[src/rtl/dds_sweep_ctrl.sv]
// dds_sweep_ctrl: frequency sweep sequencer for the dds core.
// Steps the phase-increment word from a latched start value towards a latched
// stop value in single, sawtooth or triangle mode. Each new word is written to
// the dds once (dds_we), then held for max(cfg_dwell,1) clocks before the next.
//
// Control handshake: start and abort are single-cycle request pulses with no
// ready/ack. start is accepted only in IDLE with abort low and a valid config;
// abort is honoured in every state and always wins over start in the same cycle.
// busy reports the sweep being active; done is a one-cycle completion pulse.
//
// The step decision is taken on the last dwell clock of each word, so the next
// word lands exactly one dwell period after the previous one (dwell=1 writes
// every clock). All outputs come straight from registers.
module dds_sweep_ctrl #(
    parameter int PHASE_W = 32,
    parameter int DWELL_W = 16,
    parameter int CNT_W   = 16
) (
    input  logic               clk,
    input  logic               reset,
    input  logic               start,
    input  logic               abort,
    input  logic [PHASE_W-1:0] cfg_start,
    input  logic [PHASE_W-1:0] cfg_step,
    input  logic [PHASE_W-1:0] cfg_stop,
    input  logic [DWELL_W-1:0] cfg_dwell,
    input  logic [1:0]         cfg_mode,
    output logic [PHASE_W-1:0] dds_data,
    output logic               dds_we,
    output logic               dds_ce,
    output logic               busy,
    output logic               done,
    output logic               cfg_err,
    output logic [CNT_W-1:0]   leg_count,
    output logic [1:0]         dbg_state
);

    typedef enum logic [1:0] {
        S_IDLE  = 2'd0,
        S_LOAD  = 2'd1,
        S_DWELL = 2'd2,
        S_DONE  = 2'd3
    } state_t;

    state_t             r_state, w_state_nxt;
    logic [PHASE_W-1:0] r_start, r_step, r_stop, r_data;
    logic [PHASE_W-1:0] w_start_nxt, w_step_nxt, w_stop_nxt, w_data_nxt;
    logic [DWELL_W-1:0] r_dwell, r_cnt, w_dwell_nxt, w_cnt_nxt;
    logic [1:0]         r_mode, w_mode_nxt;
    logic               r_dir, w_dir_nxt;  // 0 = up, 1 = down
    logic               r_we, r_ce, r_busy, r_done, r_err;
    logic               w_we_nxt, w_ce_nxt, w_busy_nxt, w_done_nxt, w_err_nxt;
    logic [CNT_W-1:0]   r_leg, w_leg_nxt;

    // One extra bit on the arithmetic exposes carry (up) and borrow (down).
    logic [PHASE_W:0]   w_sum, w_diff;
    logic               w_up_out, w_dn_out, w_in_range, w_last;
    logic [DWELL_W-1:0] w_dwell_m1;

    assign w_sum      = {1'b0, r_data} + {1'b0, r_step};
    assign w_diff     = {1'b0, r_data} - {1'b0, r_step};
    assign w_up_out   = w_sum[PHASE_W] | (w_sum[PHASE_W-1:0] > r_stop);
    assign w_dn_out   = w_diff[PHASE_W] | (w_diff[PHASE_W-1:0] < r_start);
    assign w_in_range = r_dir ? !w_dn_out : !w_up_out;
    assign w_dwell_m1 = (r_dwell == '0) ? '0 : r_dwell - 1'b1;
    assign w_last     = (r_cnt == w_dwell_m1);

    // Next-state and next-output logic for the sweep FSM.
    always_comb begin
        w_state_nxt = r_state;
        w_start_nxt = r_start;
        w_step_nxt  = r_step;
        w_stop_nxt  = r_stop;
        w_dwell_nxt = r_dwell;
        w_mode_nxt  = r_mode;
        w_data_nxt  = r_data;
        w_cnt_nxt   = r_cnt;
        w_dir_nxt   = r_dir;
        w_we_nxt    = 1'b0;
        w_ce_nxt    = r_ce;
        w_busy_nxt  = r_busy;
        w_done_nxt  = 1'b0;
        w_err_nxt   = r_err;
        w_leg_nxt   = r_leg;
        case (r_state)
            S_IDLE: begin
                if (abort) begin
                    w_ce_nxt = 1'b0;
                end else if (start) begin
                    if ((cfg_start > cfg_stop) || (cfg_mode == 2'd3)) begin
                        w_err_nxt = 1'b1;
                    end else begin
                        w_start_nxt = cfg_start;
                        w_step_nxt  = cfg_step;
                        w_stop_nxt  = cfg_stop;
                        w_dwell_nxt = cfg_dwell;
                        w_mode_nxt  = cfg_mode;
                        w_data_nxt  = cfg_start;
                        w_cnt_nxt   = '0;
                        w_dir_nxt   = 1'b0;
                        w_we_nxt    = 1'b1;
                        w_ce_nxt    = 1'b1;
                        w_busy_nxt  = 1'b1;
                        w_err_nxt   = 1'b0;
                        w_leg_nxt   = '0;
                        w_state_nxt = S_LOAD;
                    end
                end
            end
            S_LOAD, S_DWELL: begin
                if (abort) begin
                    w_busy_nxt  = 1'b0;
                    w_ce_nxt    = 1'b0;
                    w_state_nxt = S_IDLE;
                end else if (!w_last) begin
                    w_cnt_nxt   = r_cnt + 1'b1;
                    w_state_nxt = S_DWELL;
                end else if (r_step == '0) begin
                    // A zero step can never leave the start word: single mode
                    // finishes one leg, repeating modes park on it until abort.
                    if (r_mode == 2'd0) begin
                        w_leg_nxt   = r_leg + 1'b1;
                        w_busy_nxt  = 1'b0;
                        w_done_nxt  = 1'b1;
                        w_state_nxt = S_DONE;
                    end else begin
                        w_state_nxt = S_DWELL;
                    end
                end else if (w_in_range) begin
                    w_data_nxt  = r_dir ? w_diff[PHASE_W-1:0] : w_sum[PHASE_W-1:0];
                    w_cnt_nxt   = '0;
                    w_we_nxt    = 1'b1;
                    w_state_nxt = S_LOAD;
                end else begin
                    w_leg_nxt = r_leg + 1'b1;
                    w_cnt_nxt = '0;
                    case (r_mode)
                        2'd0: begin
                            w_busy_nxt  = 1'b0;
                            w_done_nxt  = 1'b1;
                            w_state_nxt = S_DONE;
                        end
                        2'd1: begin
                            w_data_nxt  = r_start;
                            w_we_nxt    = 1'b1;
                            w_state_nxt = S_LOAD;
                        end
                        default: begin
                            // Turn around; if even the first step back leaves
                            // the range, rewrite the current endpoint instead.
                            w_dir_nxt   = !r_dir;
                            w_we_nxt    = 1'b1;
                            w_state_nxt = S_LOAD;
                            if (r_dir)
                                w_data_nxt = w_up_out ? r_data : w_sum[PHASE_W-1:0];
                            else
                                w_data_nxt = w_dn_out ? r_data : w_diff[PHASE_W-1:0];
                        end
                    endcase
                end
            end
            S_DONE: begin
                if (abort) w_ce_nxt = 1'b0;
                w_state_nxt = S_IDLE;
            end
            default: w_state_nxt = S_IDLE;
        endcase
    end

    // State and output registers; reset returns everything to zero at once.
    always_ff @(posedge clk or negedge reset) begin
        if (!reset) begin
            r_state <= S_IDLE;
            r_start <= '0;
            r_step  <= '0;
            r_stop  <= '0;
            r_dwell <= '0;
            r_mode  <= '0;
            r_data  <= '0;
            r_cnt   <= '0;
            r_dir   <= 1'b0;
            r_we    <= 1'b0;
            r_ce    <= 1'b0;
            r_busy  <= 1'b0;
            r_done  <= 1'b0;
            r_err   <= 1'b0;
            r_leg   <= '0;
        end else begin
            r_state <= w_state_nxt;
            r_start <= w_start_nxt;
            r_step  <= w_step_nxt;
            r_stop  <= w_stop_nxt;
            r_dwell <= w_dwell_nxt;
            r_mode  <= w_mode_nxt;
            r_data  <= w_data_nxt;
            r_cnt   <= w_cnt_nxt;
            r_dir   <= w_dir_nxt;
            r_we    <= w_we_nxt;
            r_ce    <= w_ce_nxt;
            r_busy  <= w_busy_nxt;
            r_done  <= w_done_nxt;
            r_err   <= w_err_nxt;
            r_leg   <= w_leg_nxt;
        end
    end

    assign dds_data  = r_data;
    assign dds_we    = r_we;
    assign dds_ce    = r_ce;
    assign busy      = r_busy;
    assign done      = r_done;
    assign cfg_err   = r_err;
    assign leg_count = r_leg;
    assign dbg_state = r_state;

endmodule
[config.mk]
export PLATFORM = ihp-sg13g2
export DESIGN_NAME = dds_sweep_ctrl
export DESIGN_NICKNAME = d
export VERILOG_FILES = /design/src/rtl/dds_sweep_ctrl.sv
export SDC_FILE = /design/constraint.sdc
export NUM_CORES = 1
export LEC_CHECK = 0
export ABC_CLOCK_PERIOD_IN_PS = 4400
export BUFFER_PORTS_ARGS = -buffer_cell sg13g2_buf_2
export CORE_AREA = 18 18 248 251
export CTS_CLUSTER_SIZE = 5
export DETAILED_ROUTE_END_ITERATION = 12
export DIE_AREA = 0 0 266 269
export PLACE_DENSITY = 0.91
export SYNTH_ARGS = -nofsm -noshare
export SYNTH_HDL_FRONTEND = slang
export SYNTH_SLANG_ARGS = --single-unit
[constraint.sdc]
create_clock -name clk -period 4.4 [get_ports clk]
set_input_delay 0.22 -clock clk [delete_from_list [all_inputs] [get_ports clk]]
set_output_delay 0.22 -clock clk [all_outputs]
set_load 0.01 [all_outputs]
==> flow_summary.toml, run 1 <==
[yosys]
synth_flop_cell = "dfrbpq_1"
syn_area_um2 = 32500
syn-num-nets = 2590
yosys_warnings = 1
synth_top_area_cell = "dfrbpq_1"
netlist_top_cells_area = "dfrbpq_1, mux2_1, o21ai_1"
yosysSeqAreaShare = 0.280
syn-instance-count = 2472
synth_top_area_share = 0.280
ys_types = 38
ys_ff_latch = 186
syn_area_per_cell_um2 = 13.2

[grt]
grt.metal2_usage = 0.353
use_metal3 = 0.234
antenna_found_initial = 0
grt_pass1_vias = 17960
grt.total_usage = 0.150
overflow = 0
grt_pass1_wl_mm = 127
metal4_usage = 0.0276
grt_max_degree = 17
top_usage_layer = "Metal2"

[clock_network]
cts_buffers = 49
cts-htree-levels = 5
cts-root-buf = "buf_8"
clkTransAtPathRegs_ns = 0.04
cts_tree = "built"
clockBufferDepth = 3
clock_latency_ns = 0.39
clkSinkCount = 186

[final_layout]
fillers = 2530
drive_gt1_frac = 0.103
seqCellArea_um2 = 9110
design_area_um2 = 34800
multi_input_area_um2 = 19500
area_growth_pct = 6.91
fin_util = 0.657
nets = 2750
diodes = 0

[worst_setup_path]
worstPathArrival_ns = 4.57
max_stage_delay_ns = 0.31
cp_top_family = "simple AND/OR/NAND/NOR gates"
slowest_stage = "nor3_1"
start_kind = "register"
worst-path-buf-inv = 4
reg2reg_slack_ns = 0.09
cp-end-kind = "register"
critPathKind = "register to register"
path_max_fanout = 8
path_cells = "buf_1 > xnor2_1 > nor3_1 > and3_1 > nand4_1 > nand3_1 > buf_8 > a22oi_1 > and3_1 > o21ai_1 > nand4_1 > or4_1 > or3_1 > nand4_1 > a21o_1 > buf_1 > nand3_1 > o21ai_1 > buf_1 > a221oi_1 > a221oi_1 > a21o_1"
critPathRequiredTime_ns = 4.66

[timing]
setup_viol = 0
hold_ws_ns = 0.0321
setup_slack_ns = 0.0909
max_freq_ghz = 0.232
drv_fanout = 1
period_minus_slack_ns = 4.31
slew_headroom = 0.801
slew_viol_final = 0
post-route-period-util = 0.979
tightest_slew_ns = 0.499
skew_ns = 0.0112
final_hold_viol_count = 0

[place]
place_area_um2 = 32400
numPortBuffers = 172
gp_congestion = 0.583
hpwl_mm = 67.6
dp_slack_ns = 0.244

[drt]
metal4_length_mm = 12.2
vias = 19930
drtIter0Drc = 2044
wl_metal3_mm = 36.8
drc = 0
antenna_left = 0
wl_metal2_mm = 36.7
first_pass_iters = 5
viasPerCell = 7.56
wire_per_inst_um = 32.7
routed_wl_mm = 86.2

[die]
coreArea_um2 = 52900
die_w_um = 266
die_area_um2 = 71600
start_util = 0.615
fp.dieH_um = 269
taps = 0
num_rows = 61
pin_count = 173

[hold_path]
min_path_type = "input pin to register"

[power]
total_power_mw = 12.3
leakage_nw = 1380
p_per_area_nw_per_um2 = 355
ir_worst_vdd_mv = 11.8

[status]
violations = "max-fanout violations"
outcome = "finished, violations left"

[job]
drv_cap = 0
## area by class of cell
cell class,instances,share of cell area
multi-input cells,1831,0.562
clock buffers,49,0.0433
inverters,146,0.0230
repair buffers,418,0.109
clock inverters,6,0.000940
flip-flops and latches,186,0.262
## through the flow
stage / cells / setup TNS, ns
finish: 2636 / 0
floorplan: 2472 / 0
detailed placement: 2524 / 0
CTS: 2593 / 0
global route: 2636 / -0.0256
global placement: 2524 / 0
## metal layers
metal,up-vias,share of wire
Metal5,-,0.0066
Metal4,103,0.14
Metal3,1785,0.43
Metal2,9077,0.43
Metal1,8965,-
## what timing repair did
| action | 4_1_cts | 5_1_grt |
|---|---|---|
| resized for setup | 0 | 0 |
| setup buffers | 0 | 13 |
| endpoints found under the setup margin | 0 | 33 |
| hold buffers | 14 | 30 |
| endpoints found under the hold margin | 14 | 30 |
## cell families (layout without fill, tap and decap cells)
kind of cell,count (synthesis),after routing,synth area share
mux,114,114,0.0636
xor+xnor,166,166,0.0741
simple gates,965,965,0.270
compound gates,586,586,0.193
buf+inv,455,619,0.119
flops,186,186,0.280
## power breakdown
group	switching (mW)	internal [mW]	total (mW)
Sequential	0.480	2.95	3.43
Clock	0.592	1.09	1.68
Combinational	4.52	2.71	7.23
## flip-flops by register name, summed over array words and instances (netlist names)
| name | flops |
|---|---|
| r_dwell | 16 |
| cfg_err | 1 |
| busy | 1 |
| r_step | 32 |
| r_mode | 2 |
| r_dir | 1 |
| dbg_state | 2 |
| dds_data | 32 |
| r_stop | 32 |
| done | 1 |
| dds_we | 1 |
| leg_count | 16 |
| r_cnt | 16 |
| r_start | 32 |
| dds_ce | 1 |
## cell usage after synthesis, types with 47 or more instances
cell,number
mux2_1,114
a21o_1,73
and2_1,66
o21ai_1,221
nand2_1,218
dfrbpq_1,186
nand2b_1,70
a221oi_1,102
xor2_1,70
inv_1,143
buf_2,55
nor3_1,87
a21oi_1,124
a22oi_1,56
buf_1,196
nor2b_1,52
nor4_1,47
nand3_1,71
nor2_1,164
xnor2_1,96
## worst register-to-register path, stage by stage (launching register included)
cell	delay (ns)
dfrbpq_1	0.22
buf_1	0.22
xnor2_1	0.24
nor3_1	0.31
and3_1	0.21
nand4_1	0.24
nand3_1	0.16
buf_8	0.12
a22oi_1	0.17
and3_1	0.17
o21ai_1	0.17
nand4_1	0.22
or4_1	0.30
or3_1	0.17
nand4_1	0.08
a21o_1	0.20
buf_1	0.15
nand3_1	0.10
o21ai_1	0.08
buf_1	0.22
a221oi_1	0.14
a221oi_1	0.18
a21o_1	0.13
## final timing paths
path	startpoint	cells after the start	endpoint
setup / recovery	dds_data[13]	22	dds_data[8]
hold / removal	cfg_step[6]	2	r_step[6]
setup reg to reg	dds_data[13]	22	dds_data[8]
hold reg to reg	dds_ce	2	dds_ce
max in group asynchronous	reset	6	done
min in group asynchronous	reset	1	r_step[2]
## cells in the final DEF (no fill, tap or decap), drive strengths merged, types with 73 or more instances in the layout
master,count
a21o,73
o21ai,221
nor2,171
nor3,95
nand2,221
a221oi,102
dfrbpq,186
buf,423
a21oi,134
inv,152
xnor2,96
mux2,114
Note: power is estimated with default switching activity, not from simulation.
==> inputs of run 2 (changes only) <==
Settings changed: BUFFER_PORTS_ARGS -buffer_cell sg13g2_buf_2 to unset, CORE_AREA 18 18 248 251 to 18 18 243 246, DIE_AREA 0 0 266 269 to 0 0 261 264, DONT_BUFFER_PORTS set to 1, PLACE_DENSITY 0.91 to 0.9, RECOVER_POWER set to 25.
==> run 2 against run 1 <==
The flow finishes with violations (negative hold slack, max-fanout violations). Design area decreased by 1.4%. Via count decreased by 2.3%. Global-route usage increased by 1.0 points. Die area decreased by 3.7%. Clock power about the same. Routed wire length increased by 1.1%. Largest cell class unchanged.
==> flow_summary.toml, run 2 (synthesis results as in run 1) <==
[die]
taps = 0
die_area_um2 = 68900
start_util = 0.638
coreArea_um2 = 50900
pin_count = 173
fp.dieH_um = 264
num_rows = 60
die_w_um = 261

[clock_network]
cts_tree = "built"
clkSinkCount = 186
cts-htree-levels = 5
clockBufferDepth = 3
clock_latency_ns = 0.39
clkTransAtPathRegs_ns = 0.03
cts-root-buf = "buf_8"
cts_buffers = 49

[grt]
antenna_found_initial = 0
grt_max_degree = 187
grt_pass1_wl_mm = 129
grt.total_usage = 0.160
overflow = 0
grt_pass1_vias = 17577

[timing]
skew_ns = 0.0171
slew_viol_final = 0
slew_headroom = 0.818
setup_tns_ns = 0
setup_viol = 0
tightest_slew_ns = 0.457
period_minus_slack_ns = 4.20
max_freq_ghz = 0.238
hold_ws_ns = -0.0186
final_hold_viol_count = 3
post-route-period-util = 0.954
drv_fanout = 1
rsz0062_at_grt = "false"

[drt]
drc = 0
routed_wl_mm = 87.2
antenna_left = 0
wire_per_inst_um = 34.5
viasPerCell = 7.71
vias = 19478
first_pass_iters = 5
drtIter0Drc = 2234

[worst_setup_path]
crit_top_cell = "buf_1"
rr_startpoint = "dds_data[1]"
critPathRequiredTime_ns = 4.66
reg2reg_slack_ns = 0.20
max_stage_delay_ns = 0.35
path_cells = "buf_1 > a22oi_1 > o21ai_1 > buf_2 > a21oi_1 > a221oi_1 > buf_1 > a21o_1 > nand2_2 > a221oi_1 > mux2_1 > nand4_1 > or4_1 > or3_1 > nand4_1 > a21o_1 > buf_1 > nand3_1 > nand2_2 > buf_1 > buf_1 > a221oi_1 > a21o_1"
cp_top_family = "compound AO/OA/AOI/OAI gates"
slowest_stage = "a221oi_1"
worst-path-buf-inv = 6
start_kind = "register"
r2r-end = "dds_data[8]"
path_max_fanout = 8
r2r_cells = 23
cp-end-kind = "register"
critPathKind = "register to register"
worstPathArrival_ns = 4.45

[final_layout]
area_growth_pct = 5.44
layout_commonest_cell = "o21ai_1"
fin_util = 0.673
multi_input_area_um2 = 19500
stdcell_count = 2525
nets = 2639
design_area_um2 = 34300
diodes = 0
fillers = 2361
seqCellArea_um2 = 9110
final_cell_mix = "o21ai_1, nand2_1, dfrbpq_1, buf_1, nor2_1"
drive_gt1_frac = 0.0440

[place]
hpwl_mm = 65.6
numPortBuffers = 0
place_inst = 2337
place_area_um2 = 30800
gp_congestion = 0.623

[power]
switching_share = 0.452
p_comb_frac = 0.583
ir_worst_vdd_mv = 15.2
p_int_mw = 6.75
power_frac_clock = 0.137
p_seq_frac = 0.280
leakage_nw = 1290
p_sw_mw = 5.56
p_per_area_nw_per_um2 = 359

[hold_path]
min_path_type = "input pin to asynchronous set/reset pin"

[job]
drv_cap = 0

[status]
outcome = "finished, violations left"
violations = "negative hold slack, max-fanout violations"
## run 2: cell types whose count changed in the layout (fill, tap and decap cells not counted), sizes merged
cell / previous run / this run
dlygate4sd3: 44 / 108
buf: 423 / 248
## run 2: worst max path at each step
stage	startpoint	end	slack [ns]	cells past startpoint
final	dds_data[1]	dds_data[8]	0.20	23
after global routing	r_step[20]	dds_data[8]	0.008	21
after CTS	dds_data[1]	dds_data[8]	0.07	23
after detailed placement	dds_data[1]	dds_data[8]	0.09	23
after global placement	dds_data[1]	dds_data[9]	0.28	23
after floorplan	dds_data[11]	dds_data[26]	1.19	24
## run 2: final cells by class
cell class,instances,share of cell area
timing repair buffer,307,0.0960
multi-input combinational,1831,0.570
inverter,146,0.0233
clock buffer,49,0.0439
sequential,186,0.266
clock inverter,6,0.000953
## run 2: per-layer routing
layer | part of all wire | routed length [um] | global-route usage | vias to the layer above
Metal2 | 0.43 | 37300 | 0.395 | 8873
Metal5 | 0.0040 | 350 | 0 | -
Metal4 | 0.14 | 12600 | 0.0264 | 59
Metal3 | 0.42 | 36900 | 0.241 | 1812
Metal1 | - | - | - | 8734
## run 2: timing repair
item	CTS	global route
endpoints found under the hold margin	111	7
hold buffers	105	3
endpoints found under the setup margin	0	47
setup buffers	0	25
resized for setup	0	1
## run 2: through the flow
| step | total power, mW | setup slack [ns] |
|---|---|---|
| after floorplan | 8.92 | 1.19 |
| final | 12.3 | 0.204 |
| after detailed placement | 10.1 | 0.0854 |
| after CTS | 11.9 | 0.0697 |
| after global routing | 12.9 | 0.00847 |
| after global placement | 9.83 | 0.276 |
## run 2: power by group through the flow
stage,Sequential [mW],Combinational (mW),Clock (mW)
after floorplan,3.12,5.80,0
after detailed placement,3.44,6.67,0
after global placement,3.42,6.41,0
after CTS,3.43,6.80,1.66
after global routing,3.49,7.65,1.75
final,3.45,7.18,1.69
